### config.mk
export PLATFORM = ihp-sg13g2
export DESIGN_NAME = sr_latch_arbiter
export DESIGN_NICKNAME = d
export VERILOG_FILES = /design/src/rtl/sr_latch_arbiter.sv
export SDC_FILE = /design/constraint.sdc
export NUM_CORES = 1
export LEC_CHECK = 0
export BUFFER_PORTS_ARGS = -buffer_cell sg13g2_buf_2
export CORE_MARGIN = 20
export CORE_UTILIZATION = 36
export DETAILED_ROUTE_END_ITERATION = 10
export GPL_TIMING_DRIVEN = 0
export PLACE_DENSITY = 0.69
export SLEW_MARGIN = 0
export SYNTH_ARGS = -nofsm -noshare
export SYNTH_HDL_FRONTEND = slang
export SYNTH_SLANG_ARGS = --single-unit
### constraint.sdc
create_clock -name clk -period 0.9 [get_ports clk]
set_input_delay 0.135 -clock clk [delete_from_list [all_inputs] [get_ports clk]]
set_output_delay 0.135 -clock clk [all_outputs]
set_load 0.005 [all_outputs]
### src/rtl/sr_latch_arbiter.sv
`default_nettype none
// +------------------------------------------------------------------+
// | sr_latch_arbiter: round-robin owner of one shared clocked SR latch |
// | Rev 1.0                                                            |
// +------------------------------------------------------------------+
module sr_latch_arbiter #(
  parameter int NREQ = 4,
  parameter int HOLD = 2
) (
  input  logic            clk,
  input  logic            nrst,
  input  logic [NREQ-1:0] req,
  input  logic [NREQ-1:0] op,
  input  logic            q_in,
  input  logic            err_clr,
  output logic [NREQ-1:0] gnt,
  output logic            s,
  output logic            r,
  output logic            busy,
  output logic            done,
  output logic            err
);

  localparam int c_PTR_W = (NREQ > 1) ? $clog2(NREQ) : 1;
  localparam int c_CNT_W = $clog2(HOLD + 1);
  localparam logic [c_PTR_W:0]   c_NREQ     = (c_PTR_W+1)'(NREQ);
  localparam logic [c_PTR_W-1:0] c_LAST     = c_PTR_W'(NREQ - 1);
  localparam logic [NREQ-1:0]    c_GNT_ONE  = NREQ'(1);
  localparam logic [c_CNT_W-1:0] c_HOLD     = c_CNT_W'(HOLD);
  localparam logic [c_CNT_W-1:0] c_CNT_ONE  = c_CNT_W'(1);

  typedef enum logic [1:0] {
    S_IDLE    = 2'd0,
    S_DRIVE   = 2'd1,
    S_RELEASE = 2'd2,
    S_CHECK   = 2'd3
  } state_t;

  state_t             r_state;
  logic [c_PTR_W-1:0] r_ptr;
  logic [c_CNT_W-1:0] r_cnt;
  logic               r_op;
  logic               r_armed;
  logic [NREQ-1:0]    r_gnt;
  logic               r_s;
  logic               r_r;
  logic               r_busy;
  logic               r_done;
  logic               r_err;

  logic               w_found;
  logic [c_PTR_W-1:0] w_win;
  logic [c_PTR_W:0]   w_sum;
  logic [c_PTR_W-1:0] w_next_ptr;
  logic               w_win_op;

  // Round-robin search: first asserted request at or after r_ptr, wrapping.
  always_comb begin
    w_found = 1'b0;
    w_win   = '0;
    w_sum   = '0;
    for (int i = 0; i < NREQ; i++) begin
      w_sum = {1'b0, r_ptr} + (c_PTR_W+1)'(i);
      if (w_sum >= c_NREQ) begin
        w_sum = w_sum - c_NREQ;
      end
      if (!w_found && req[w_sum[c_PTR_W-1:0]]) begin
        w_found = 1'b1;
        w_win   = w_sum[c_PTR_W-1:0];
      end
    end
  end

  assign w_next_ptr = (w_win == c_LAST) ? '0 : (w_win + c_PTR_W'(1));
  assign w_win_op   = op[w_win];

  // r_armed delays the first grant after reset release by one edge.
  always_ff @(posedge clk or negedge nrst) begin
    if (!nrst) begin
      r_state <= S_IDLE;
      r_ptr   <= '0;
      r_cnt   <= '0;
      r_op    <= 1'b0;
      r_armed <= 1'b0;
      r_gnt   <= '0;
      r_s     <= 1'b0;
      r_r     <= 1'b0;
      r_busy  <= 1'b0;
      r_done  <= 1'b0;
      r_err   <= 1'b0;
    end else begin
      r_armed <= 1'b1;
      r_gnt   <= '0;
      r_done  <= 1'b0;
      if (err_clr) begin
        r_err <= 1'b0;
      end
      case (r_state)
        S_IDLE: begin
          if (r_armed && w_found) begin
            r_state <= S_DRIVE;
            r_op    <= w_win_op;
            r_ptr   <= w_next_ptr;
            r_gnt   <= c_GNT_ONE << w_win;
            r_s     <= w_win_op;
            r_r     <= ~w_win_op;
            r_cnt   <= c_HOLD;
            r_busy  <= 1'b1;
          end
        end
        S_DRIVE: begin
          if (r_cnt == c_CNT_ONE) begin
            r_state <= S_RELEASE;
            r_s     <= 1'b0;
            r_r     <= 1'b0;
            r_cnt   <= '0;
          end else begin
            r_cnt <= r_cnt - c_CNT_ONE;
          end
        end
        S_RELEASE: begin
          // q_in has settled for a full guard cycle; flag and done appear together.
          r_state <= S_CHECK;
          r_done  <= 1'b1;
          if (!err_clr && (q_in != r_op)) begin
            r_err <= 1'b1;
          end
        end
        S_CHECK: begin
          r_state <= S_IDLE;
          r_busy  <= 1'b0;
        end
        default: begin
          r_state <= S_IDLE;
          r_s     <= 1'b0;
          r_r     <= 1'b0;
          r_busy  <= 1'b0;
        end
      endcase
    end
  end

  assign gnt  = r_gnt;
  assign s    = r_s;
  assign r    = r_r;
  assign busy = r_busy;
  assign done = r_done;
  assign err  = r_err;

endmodule
`default_nettype wire

# Word level (Yosys, flattened, before mapping)
# Cells that the tools add are included.
dict set report op_classes {
  muxes 42
  n_eq_ne 8
  n_addsub 9
  n_shift 1
  reduce_logical 17
  n_bitwise 1
  n_lt_le_gt_ge 9
}
# operator count
set op_table {}
lappend op_table {{two-way mux 2 bit} 13}
lappend op_table {{two-way mux 1 bit} 17}
lappend op_table {{less-than comparator 2 x 3 -> 1 bit, second input constant} 5}
lappend op_table {{binary-select mux 1 bit (select 2 bit)} 5}
lappend op_table {{subtractor 2 x 1 -> 2 bit, second input constant} 5}
lappend op_table {{>= comparator 3 bit, second input constant} 3}
lappend op_table {{two-way mux 4 bit} 2}
lappend op_table {{case mux 2 bit (4 select lines)} 1}
lappend op_table {{AND reduction 2 bit} 4}
lappend op_table {{adder 2 x 2 -> 3 bit, second input constant} 2}
lappend op_table {{== test 2 bit, second input constant} 3}
lappend op_table {{case mux 1 bit (2 select lines)} 3}
lappend op_table {{logical AND 1 bit} 5}
lappend op_table {{== test 2 x 1 -> 1 bit, second input constant} 2}
lappend op_table {{zero test 1 bit} 4}
lappend op_table {{inequality test 2 bit, second input constant} 2}
lappend op_table {{case mux 2 bit (2 select lines)} 1}
lappend op_table {{nonzero test 2 bit} 2}
lappend op_table {{left shift 1 x 2 -> 4 bit, first input constant} 1}
lappend op_table {{adder 2 x 1 -> 3 bit, second input constant} 1}
lappend op_table {{>= comparator 2 x 3 -> 1 bit, second input constant} 1}
lappend op_table {{AND reduction 3 bit} 1}
lappend op_table {{adder 2 x 1 -> 2 bit, second input constant} 1}
lappend op_table {{zero test 2 bit} 1}
lappend op_table {{2 further kinds} 2}
dict set report totals {
  ff_bits 17
}

# Depth between registers and ports, before layout
# Gate-level depths: netlist of run 1.
dict set report logic_depth {
  ltp_word 19
  depth_mapped 5
  ltp_nobuf 5
}

# Worst setup path before layout of run 1
# Ideal clock, no wire load.
dict set report synth_timing {
  path_type {register -> register}
  start {reg r_ptr[1]}
  end {reg r_s (netlist: s)}
  slack_ns -0.103
  n_path_buf 0
  arrival_time_ns 0.884
  setup_ns 0.119
  stages_incl_launch_ff 6
  path_cell_list {dfrbpq_1 nand2_1 a221oi_1 nand2b_2 mux4_1 a21o_1}
}
dict set report synth_between {
  elab_chain_len 18
  word_cells_on_any_way 44
  classes_between {add/sub: 7; order compare: 4; eq/ne: 1; mux: 24; reduce/logical: 8}
}
# item line
set synth_lines {}
lappend synth_lines {{from (decl)} 40} ;# logic [c_PTR_W-1:0] r_ptr;
lappend synth_lines {{from (signal assigned)} 103} ;# r_ptr <= w_next_ptr;
lappend synth_lines {{parallel branches: the longest is 18 deep, another holds adder 2 x 1 -> 3 bit} n/a}
lappend synth_lines {{to (signal assigned)} 105} ;# r_s <= w_win_op;
lappend synth_lines {{to (decl)} 45} ;# logic r_s;
# Parallel ways; which one is timed is not known. The select of a mux whose other input is x is not followed.
# A chain may end at the register's enable or synchronous reset.

# Final worst setup path of run 1
dict set report layout_timing {
  start {reg r_ptr[1]}
  end {reg r_ptr[1]}
}
dict set report layout_between {
  elab_chain_len 16
  word_cells_on_any_way 42
  classes_between {add/sub: 8; order compare: 4; eq/ne: 1; mux: 21; reduce/logical: 8}
}
# item
set layout_lines {}
lappend layout_lines {{parallel branches: the longest is 16 deep, another holds adder 2 x 1 -> 3 bit}}
# Parallel ways; which one is timed is not known. The select of a mux whose other input is x is not followed.

==> results of run 1 <==
-- repair_timing --
item                       CTS  global route
setup buffers                4             4
pin swaps                    3             3
setup endpoints to repair    9            10
gates resized for setup      5             6
hold endpoints to repair     0             0
-- cell type report --
type | instances | area (um2)
clock inverters | 3 | 16.3
clock buffers | 5 | 45.4
fillers | 210 | 1750
repair buffers | 30 | 274
flip-flops and latches | 17 | 835
multi-input cells | 51 | 568
inverters | 8 | 47.2
tie cells | 1 | 7.26
-- cell families after synthesis --
family,after synthesis,share of synthesized area
buffers and inverters,8,0.0308
other,1,0.00514
flip-flops,17,0.589
AND/OR/NAND/NOR,29,0.182
multiplexers,3,0.0539
XOR/XNOR,2,0.0205
AO/OA/AOI/OAI,17,0.118
-- per-layer routing --
layer   vias up  global-route usage  share of wire
Metal1      348                   -              -
Metal2      294              0.0919           0.54
Metal3       12              0.0613           0.44
Metal4        0                   0          0.014
Metal5        -                   0              0
-- sequential cells by signal, indices dropped and copies added, names as in the netlist --
signal,count
r_ptr,2
err,1
done,1
r_cnt,2
r_op,1
gnt,4
r,1
r_state,2
busy,1
r_armed,1
s,1
-- metrics by stage --
step,total power (W),cells
2_1_floorplan,0.00194,77
3_3_place_gp,0.00213,97
3_5_place_dp,0.00216,99
4_1_cts,0.00250,111
5_1_grt,0.00270,115
6_report,0.00255,115
-- layout by cell type (no fill, tap or decap) --
cell type	count
and3_1	1
xor2_1	1
nor3_2	2
nand3_1	1
xnor2_1	1
nand2b_2	2
a22oi_1	2
mux2_1	1
or2_1	2
mux2_2	1
tiehi	1
a21oi_1	3
nand2_1	5
dfrbpq_2	1
nor4_2	1
buf_8	1
nor2b_1	1
buf_1	7
nor2_2	1
mux4_1	1
o21ai_1	10
nand2_2	2
nor2b_2	1
nand2b_1	1
a221oi_1	1
buf_2	27
inv_2	2
a21o_1	1
nor3_1	1
and2_1	3
dfrbpq_1	16
nor2_1	5
inv_1	9
-- worst max-delay path by stage --
stage | from | cells after the start | end
CTS | r_ptr[1] | 5 | s
floorplan | r_ptr[1] | 5 | s
finish | r_ptr[1] | 7 | r_ptr[1]
global route | r_ptr[1] | 5 | r_op
detailed placement | req[2] | 6 | s
global placement | req[2] | 6 | s
-- power by group --
group          switching (W)  internal, W
Sequential          0.000123      0.00138
Clock               0.000173     0.000120
Combinational       0.000366     0.000388
Total               0.000663      0.00189
==> out/metrics.csv, run 1 <==
stage,metric,value,unit
layout,Final Instance Area,1790,um2
worst_setup_path,crit end category,register,
outcome,failing checks,negative setup slack,
floorplanning,row count,15,
logic_synthesis,top post-synthesis cells by count,"17 x dfrbpq_1, 10 x o21ai_1, 8 x inv_1",
worst_setup_path,Worst path max stage delay,0.22,ns
logic_synthesis,Synth Instances,77,
timing,Final Hold Fails,0,
worst_hold_path,Hold Path Cell Cnt,2,
worst_setup_path,Worst path slowest cell,dfrbpq_2,
logic_synthesis,Avg Inst Size Synth,18.4,um2
grt,first-pass GRT wire length,4180,um
logic_synthesis,Yosys top cell by area,dfrbpq_1,
outcome,status,"finished, violations left",
pwr,cell area power density,1420,nW/um2
grt,initial antenna violation count,0,
cts,clk slew on worst S/H paths,0.06,ns
placement,dpl cell area,1610,um2
worst_setup_path,critical path data arrival time,1.10,ns
timing,period utilization,1.15,
logic_synthesis,top-count cell post-synth,dfrbpq_1,
logic_synthesis,post-synthesis net count,89,
logic_synthesis,Yosys top cell area share,0.589,
routing,initial DRC count,35,
routing,Metal3 Routed Length,1230,um
timing,post-route worst setup slack,-0.136,ns
cts,clock latency at the later pin of the worst-skew pair,0.19,ns
layout,area grow syn2layout,26.8,%
pwr,Pleak,118,nW
logic_synthesis,Syn Std Cell Area,1410,um2
cts,clock sink total,17,
worst_hold_path,HP Class,input port to register,
worst_setup_path,Critical Path Source Type,register,
layout,Final #Nets,126,
timing,minimum clock period,1.04,ns
timing,worst clock skew,0.00541,ns
worst_setup_path,"delay-heaviest family, CP",flip-flops,
worst_setup_path,Reg2Reg Depth,7,
timing,Hold Slack,0.0639,ns
routing,drt drc,0,
cts,Post-CTS Hold Buffers,0,
floorplanning,Die X,103,um
cts,CTS tree,done,
cts,Max clock buf depth,2,
timing,RSZ-0062 raised after global routing,true,
logic_synthesis,largest cells by area after synthesis,"dfrbpq_1 59%, o21ai_1 6.4%, inv_1 3.1%",
layout,final core occ,0.507,
cts,TritonCTS Buffers,5,
placement,pre-CTS WS,-0.228,ns
timing,# setup viols final,9,
floorplanning,TAP cells,0,
layout,number of diodes,0,
floorplanning,# IOs,21,
worst_hold_path,WHS Endpoint,err,
timing,Slew @ Worst Pin,0.223,ns
timing,f_max,965,MHz
worst_setup_path,CP required,0.96,ns
grt,GRT Overall Usage,0.0373,
timing,max-fanout violation count,0,
floorplanning,Die H,103,um
routing,Antenna Violating Nets Remaining,0,
worst_hold_path,min-delay src,err_clr,
routing,routed len/inst,24.1,um
placement,post-DP HPWL,1940,um
grt,remaining global-route overflow,0,
layout,share of cells above drive strength 1,0.357,
routing,WL final,2770,um
floorplanning,die area,10500,um2
logic_synthesis,yosys warns,1,
worst_setup_path,reg2reg end,r_ptr[1],
routing,first-pass iteration count of the detailed router,4,
logic_synthesis,#FFs+latches synth,17,
timing,Final Slew Violations,0,
timing,final setup TNS,-0.798,ns
logic_synthesis,post-synth cell types,26,
worst_setup_path,R2R setup slack,-0.14,ns
routing,WL Metal4,40,um
timing,max_slew headroom,0.911,
routing,WL Metal2,1500,um
routing,Vias/cell,5.69,
worst_setup_path,crit-path cells,"buf_1, mux2_2, a22oi_1, nand2b_2, buf_2, xnor2_1, o21ai_1",
flow_run,Max Cap Viol,0,
cts,htree depth,2,
worst_setup_path,"Max FO, Critical Path",4,
logic_synthesis,sequential-to-total area share from yosys stat,0.589,
grt,vias in the first global route,655,
grt,largest net degree at the start of global routing,9,
placement,port bufs,20,
logic_synthesis,ys flop type,dfrbpq_1,
worst_setup_path,CP Buf/Inv Count,2,
routing,vias after detailed routing,654,
cts,clk root buf,buf_2,
worst_setup_path,FF-to-FF Start,r_ptr[1],
worst_setup_path,Crit Path Class,register to register,
placement,global placement routability congestion,0.542,
pwr,worst vdd ir,4.50,mV
floorplanning,initial core utilization,0.399,
floorplanning,Core ar.,3540,um2
Note: power is estimated with default switching activity, not from simulation.
==> run 2, diff against run 1 <==
Settings changed: ABC_AREA set to 1, PLACE_DENSITY 0.69 to 0.67, RECOVER_POWER set to 25.
==> run 2 against run 1 <==
The flow still finishes with violations (negative setup slack). Critical path type unchanged. Area after synthesis is 26% higher. Power is 52% higher. Clock skew is 0.00060 ns higher. Cell area is 34% higher. Sequential share of layout area is 12 points lower. Critical path depth is 5 higher. Highest routed layer unchanged. Hold slack better by 0.0084 ns. Register-to-register slack worse by 0.30 ns. Worst setup slack worse by 0.30 ns. Via count is 46% higher. Sequential power hardly changed. Largest cell class is now multi-input combinational cells.
==> out/metrics.csv, run 2 <==
stage,metric,value,unit,change
logic_synthesis,Avg Inst Size Synth,14.0,um2,-24%
cts,Max clock buf depth,2,,unchanged
routing,drt drc,0,,unchanged
pwr,cell area power density,1620,nW/um2,+14%
logic_synthesis,#FFs+latches synth,17,,unchanged
layout,share of cells above drive strength 1,0.350,,-0.00679
placement,dpl cell area,2000,um2,+24%
worst_setup_path,Worst path max stage delay,0.22,ns,about the same
floorplanning,die area,12200,um2,+16%
worst_hold_path,HP Class,input port to register,,
cts,TritonCTS Buffers,5,,unchanged
worst_setup_path,Critical Path Source Type,register,,
floorplanning,Die H,110,um,+7.5%
timing,period utilization,1.49,,+0.335
floorplanning,TAP cells,0,,unchanged
logic_synthesis,post-synthesis net count,139,,+56%
pwr,Pleak,145,nW,+23%
placement,global placement routability congestion,0.499,,-8.0%
layout,Final #Nets,194,,+54%
layout,area of the multi-input gates,904,um2,+59%
placement,port bufs,20,,unchanged
worst_setup_path,"Max FO, Critical Path",8,,+4
logic_synthesis,post-synth cell types,23,,-12%
routing,routed len/inst,18.9,um,-22%
cts,Post-CTS Hold Buffers,0,,unchanged
timing,f_max,748,MHz,-23%
routing,Vias/cell,5.21,,-8.4%
worst_setup_path,crit-path cells,"buf_16, buf_16, xnor2_1, buf_1, nand4_1, nand3_1, buf_4, nor3_2, nor2_2, nand2_2, nand2_2, nand2_1",,
routing,initial DRC count,62,,+77%
cts,clk root buf,buf_4,,
routing,WL final,3460,um,+25%
routing,first-pass iteration count of the detailed router,4,,unchanged
layout,max reg flops,4,,unchanged
pwr,worst vdd ir,13.2,mV,+190%
logic_synthesis,Syn Std Cell Area,1780,um2,+26%
timing,Final Hold Fails,0,,unchanged
floorplanning,Die X,110,um,+7.5%
layout,Final Instance Area,2390,um2,+34%
logic_synthesis,top post-synthesis cells by count,"40 x nand2_1, 17 x dfrbpq_1, 14 x nor2_1",,
logic_synthesis,ys flop type,dfrbpq_1,,
grt,vias in the first global route,975,,+49%
grt,largest net degree at the start of global routing,9,,unchanged
grt,remaining global-route overflow,0,,unchanged
timing,final setup TNS,-4.29,ns,-3.49 ns
worst_setup_path,crit end category,register,,
layout,number of diodes,0,,unchanged
outcome,failing checks,negative setup slack,,
logic_synthesis,Synth Instances,127,,+65%
timing,minimum clock period,1.34,ns,+0.301 ns
layout,area grow syn2layout,34.3,%,
logic_synthesis,largest cells by area after synthesis,"dfrbpq_1 47%, nand2_1 16%, nor2_1 5.7%",,
floorplanning,Core ar.,4500,um2,+27%
logic_synthesis,yosys warns,1,,unchanged
layout,most frequent cells in the layout,"30 x nand2_1, 25 x buf_1, 20 x buf_2, 16 x dfrbpq_1, 14 x nand2_2",,
worst_setup_path,Crit Path Class,register to register,,
timing,Slew @ Worst Pin,0.221,ns,-0.00223 ns
timing,worst clock skew,0.00601,ns,+0.000601 ns
cts,clock sink total,17,,unchanged
worst_setup_path,CP required,0.97,ns,about the same
grt,first-pass GRT wire length,5660,um,+35%
logic_synthesis,sequential-to-total area share from yosys stat,0.467,,-0.122
grt,initial antenna violation count,0,,unchanged
logic_synthesis,Yosys top cell by area,dfrbpq_1,,
worst_setup_path,critical path data arrival time,1.40,ns,+0.30 ns
worst_setup_path,CP Buf/Inv Count,4,,+2
cts,htree depth,2,,unchanged
placement,post-DP HPWL,2550,um,+32%
cts,CTS tree,done,,
outcome,status,"finished, violations left",,
timing,RSZ-0062 raised after global routing,true,,
floorplanning,# IOs,21,,unchanged
grt,GRT Overall Usage,0.0413,,+0.00396
timing,Final Slew Violations,0,,unchanged
logic_synthesis,top-count cell post-synth,nand2_1,,
flow_run,Max Cap Viol,0,,unchanged
layout,final-layout fill cell count,270,,+29%
logic_synthesis,Yosys top cell area share,0.467,,-0.122
timing,max-fanout violation count,0,,unchanged
floorplanning,initial core utilization,0.396,,-0.00384
layout,"commonest non-fill, non-tap cell in the layout",nand2_1,,
worst_setup_path,"delay-heaviest family, CP",simple AND/OR/NAND/NOR gates,,
timing,# setup viols final,13,,+4
worst_setup_path,Worst path slowest cell,dfrbpq_2,,
routing,Antenna Violating Nets Remaining,0,,unchanged
cts,clk slew on worst S/H paths,0.04,ns,-0.02 ns
floorplanning,row count,17,,+2
layout,Storage cell area,835,um2,unchanged
cts,clock latency at the later pin of the worst-skew pair,0.18,ns,about the same
routing,vias after detailed routing,953,,+46%
timing,post-route worst setup slack,-0.437,ns,-0.301 ns
timing,max_slew headroom,0.912,,about the same
[run 2: changes by cell type in the layout (fill, tap and decap cells not counted), moves of 3 or more]
cell,before,now
nor2_2,1,10
and2_1,3,0
nand3_1,1,6
inv_1,9,13
buf_1,7,25
nand2_2,2,14
buf_2,27,20
nand2_1,5,30
o21ai_1,10,4
buf_4,0,7
[run 2: per-stage QoR]
step | hold WS (ns) | cells | power, W | worst slack [ns] | util
floorplan | 0.191 | 127 | 0.00259 | -0.221 | -
global placement | 0.251 | 147 | 0.00287 | -0.332 | 0.439
detailed placement | 0.260 | 151 | 0.00295 | -0.554 | 0.445
CTS | 0.0681 | 177 | 0.00374 | -0.409 | 0.517
global route | 0.0622 | 183 | 0.00415 | -0.537 | 0.531
finish | 0.0723 | 183 | 0.00388 | -0.437 | 0.531
[run 2: cells by family after synthesis]
logic type	share of synthesized area
XOR/XNOR	0.0244
flip-flops	0.467
other	0.00407
AO/OA/AOI/OAI	0.0580
buffers and inverters	0.0662
AND/OR/NAND/NOR	0.380
[run 2: metal layers]
metal	routed length (um)	part of all wire	global-route usage	up-vias
Metal5	0	0	0	-
Metal4	56	0.016	0	0
Metal3	1340	0.39	0.0588	19
Metal2	2060	0.60	0.114	412
Metal1	-	-	-	522
[run 2: path summary, 6_finish.rpt]
check / endpoint / slack [ns] / depth (start not counted) / from
max: s / -0.44 / 12 / r_ptr[0]
min: err / 0.07 / 2 / err_clr
max reg2reg: s / -0.44 / 12 / r_ptr[0]
min reg2reg: s / 0.29 / 2 / s
max in group asynchronous: gnt[0] / 0.19 / 3 / nrst
min in group asynchronous: r_state[0] / 0.16 / 1 / nrst
[run 2: worst reg2reg max path: stages, from the launching register on]
cell      delay, ns
dfrbpq_2       0.22
buf_16         0.08
buf_16         0.07
xnor2_1        0.13
buf_1          0.10
nand4_1        0.18
nand3_1        0.09
buf_4          0.11
nor3_2         0.04
nor2_2         0.08
nand2_2        0.06
nand2_2        0.04
nand2_1        0.04
[run 2: layout make-up]
type | instances | share of cell area
Buffer | 1 | 0.0190
Clock buffer | 5 | 0.0303
Clock inverter | 3 | 0.00682
Inverter | 13 | 0.0318
Multi-Input combinational cell | 95 | 0.378
Sequential cell | 17 | 0.349
Tie cell | 1 | 0.00303
Timing Repair Buffer | 48 | 0.183
[run 2: power by group]
group / switching [W] / total [W] / internal, W
sequential: 0.000127 / 0.00153 / 0.00140
clock: 0.000174 / 0.000387 / 0.000214
combinational: 0.00103 / 0.00197 / 0.000943
[run 2: timing repair]
action,in CTS,in global routing
cloned,0,0
setup buffers,19,6
pin swaps,15,11
setup endpoints to repair,13,13
resized for setup,22,5
==> run 3, diff against run 2 <==
Clock period 0.9 ns to 1.17 ns, I/O delays scaled along.
==> run 3 against run 2 <==
The run still ends with negative setup slack unresolved. Global-route usage decreased by 0.076 points. Routed wire length grew 2.1%. Cell count is 5.5% lower. Combinational power shrank 25%. Critical path type unchanged. Critical endpoint is now r_op. Largest power group unchanged.
==> out/metrics.csv, run 3 (synthesis results as in run 2) <==
stage,metric,value,unit,change
cts,clk root buf,buf_4,,
layout,share of cells above drive strength 1,0.376,,+0.0260
cts,Post-CTS Hold Buffers,0,,unchanged
cts,clk slew on worst S/H paths,0.04,ns,about the same
placement,port bufs,20,,unchanged
layout,"commonest non-fill, non-tap cell in the layout",nand2_1,,
worst_setup_path,Worst path slowest cell,dfrbpq_2,,
routing,initial DRC count,38,,-39%
routing,WL final,3530,um,+2.1%
cts,clock latency at the later pin of the worst-skew pair,0.18,ns,about the same
grt,first-pass GRT wire length,5480,um,-3.2%
timing,period utilization,1.15,,-0.336
timing,minimum clock period,1.35,ns,+0.00861 ns
grt,largest net degree at the start of global routing,9,,unchanged
floorplanning,TAP cells,0,,unchanged
cts,Max clock buf depth,2,,unchanged
routing,routed len/inst,20.4,um,+8.0%
worst_setup_path,critical path data arrival time,1.41,ns,about the same
routing,drt drc,0,,unchanged
layout,area of the multi-input gates,911,um2,+0.80%
routing,Antenna Violating Nets Remaining,0,,unchanged
outcome,status,"finished, violations left",,
worst_setup_path,Worst path max stage delay,0.21,ns,about the same
timing,Hold Slack,0.103,ns,+0.0310 ns
worst_setup_path,"delay-heaviest family, CP",simple AND/OR/NAND/NOR gates,,
timing,Final Hold Fails,0,,unchanged
layout,final-layout fill cell count,269,,-0.37%
worst_setup_path,most frequent cell on the critical path,nand2_2,,
layout,max reg flops,4,,unchanged
timing,Final Slew Violations,0,,unchanged
placement,global placement routability congestion,0.485,,-2.8%
floorplanning,initial core utilization,0.396,,unchanged
timing,max_slew headroom,0.908,,-0.00340
worst_setup_path,CP Buf/Inv Count,4,,unchanged
worst_setup_path,crit end category,register,,
flow_run,Max Cap Viol,0,,unchanged
cts,clock sink total,17,,unchanged
pwr,Pleak,150,nW,+3.2%
layout,number of diodes,0,,unchanged
worst_setup_path,"Max FO, Critical Path",8,,unchanged
timing,worst clock skew,0.00235,ns,-0.00366 ns
layout,final cell count without fillers,173,,-5.5%
cts,htree depth,2,,unchanged
timing,f_max,743,MHz,-0.64%
grt,GRT Overall Usage,0.0405,,-0.000760
routing,first-pass iteration count of the detailed router,4,,unchanged
timing,post-route worst setup slack,-0.176,ns,+0.261 ns
routing,Vias/cell,5.27,,+1.1%
timing,max-fanout violation count,0,,unchanged
outcome,failing checks,negative setup slack,,
pwr,worst vdd ir,15.1,mV,+14%
timing,Slew @ Worst Pin,0.230,ns,+0.00853 ns
timing,RSZ-0062 raised after global routing,true,,
cts,CTS tree,done,,
worst_setup_path,Crit Path Class,register to register,,
layout,most frequent cells in the layout,"27 x nand2_1, 20 x buf_2, 17 x nand2_2, 16 x dfrbpq_1, 16 x buf_1",,
layout,Storage cell area,835,um2,unchanged
floorplanning,# IOs,21,,unchanged
grt,vias in the first global route,896,,-8.1%
floorplanning,Core ar.,4500,um2,unchanged
layout,area grow syn2layout,30.8,%,
worst_setup_path,Critical Path Source Type,register,,
grt,remaining global-route overflow,0,,unchanged
placement,post-DP HPWL,2500,um,-1.7%
timing,# setup viols final,9,,-4
placement,pre-CTS WS,-0.355,ns,+0.199 ns
floorplanning,Die H,110,um,unchanged
floorplanning,row count,17,,unchanged
floorplanning,die area,12200,um2,unchanged
cts,TritonCTS Buffers,5,,unchanged
pwr,cell area power density,1260,nW/um2,-22%
worst_setup_path,crit-path cells,"buf_16, buf_16, nand2_2, nand2_2, inv_2, nand2_2, buf_2, nand2_1, nand3_1, nand2_2, nand3_1, nand2_2, nand2_2, nand2_1",,
placement,total placed cells including tap cells,151,,unchanged
routing,vias after detailed routing,911,,-4.4%
floorplanning,Die X,110,um,unchanged
worst_hold_path,HP Class,input port to register,,
grt,initial antenna violation count,0,,unchanged
worst_setup_path,CP required,1.24,ns,+0.27 ns
layout,Final #Nets,184,,-5.2%
run 3: through the flow:
stage	area (um2)	utilization	setup TNS [ns]	total power (W)
after floorplan	1780	-	0	0.00197
after global placement	1960	0.436	-0.448	0.00219
after detailed placement	1990	0.442	-2.84	0.00225
after CTS	2220	0.493	-0.759	0.00278
after global routing	2330	0.517	-1.72	0.00313
final	2330	0.517	-0.987	0.00294
run 3: final cells by class:
class	count	share of cell area
plain buffers	1	0.0195
clock buffers	5	0.0312
clock inverters	3	0.00701
inverters	13	0.0327
multi-input cells	95	0.391
flip-flops and latches	17	0.358
tie cells	1	0.00312
repair buffers	38	0.157
run 3: power by group:
| part | switching (W) | total, W | internal [W] |
|---|---|---|---|
| clock | 0.000132 | 0.000297 | 0.000164 |
| combinational | 0.000807 | 0.00148 | 0.000674 |
| sequential | 0.0000878 | 0.00116 | 0.00108 |
run 3: worst register-to-register path: cells and delay by family (launching register included):
kind	cells	stage delay, ns
buffers and inverters	4	0.28
flip-flops	1	0.21
AND/OR/NAND/NOR	10	0.73
run 3: final timing paths:
path,depth (start not counted),to,slack [ns],start
worst max-delay path,14,r_op,-0.18,r_ptr[0]
worst min-delay path,2,err,0.10,err_clr
worst max register to register,14,r_op,-0.18,r_ptr[0]
worst min register to register,2,err,0.28,err
max in group asynchronous,3,gnt[2],0.41,nrst
min in group asynchronous,1,r_state[0],0.20,nrst
run 3: repair_timing:
item	4_1_cts	5_1_grt
setup endpoints to repair	13	13
setup buffers	11	8
resized for setup	13	20
pin swaps	8	14
run 3: routing by layer:
metal | GRT usage | up-vias | wire, um
Metal2 | 0.114 | 395 | 2190
Metal4 | 0 | 0 | 52
Metal5 | 0 | - | 0
Metal3 | 0.0556 | 14 | 1290
Metal1 | - | 502 | -
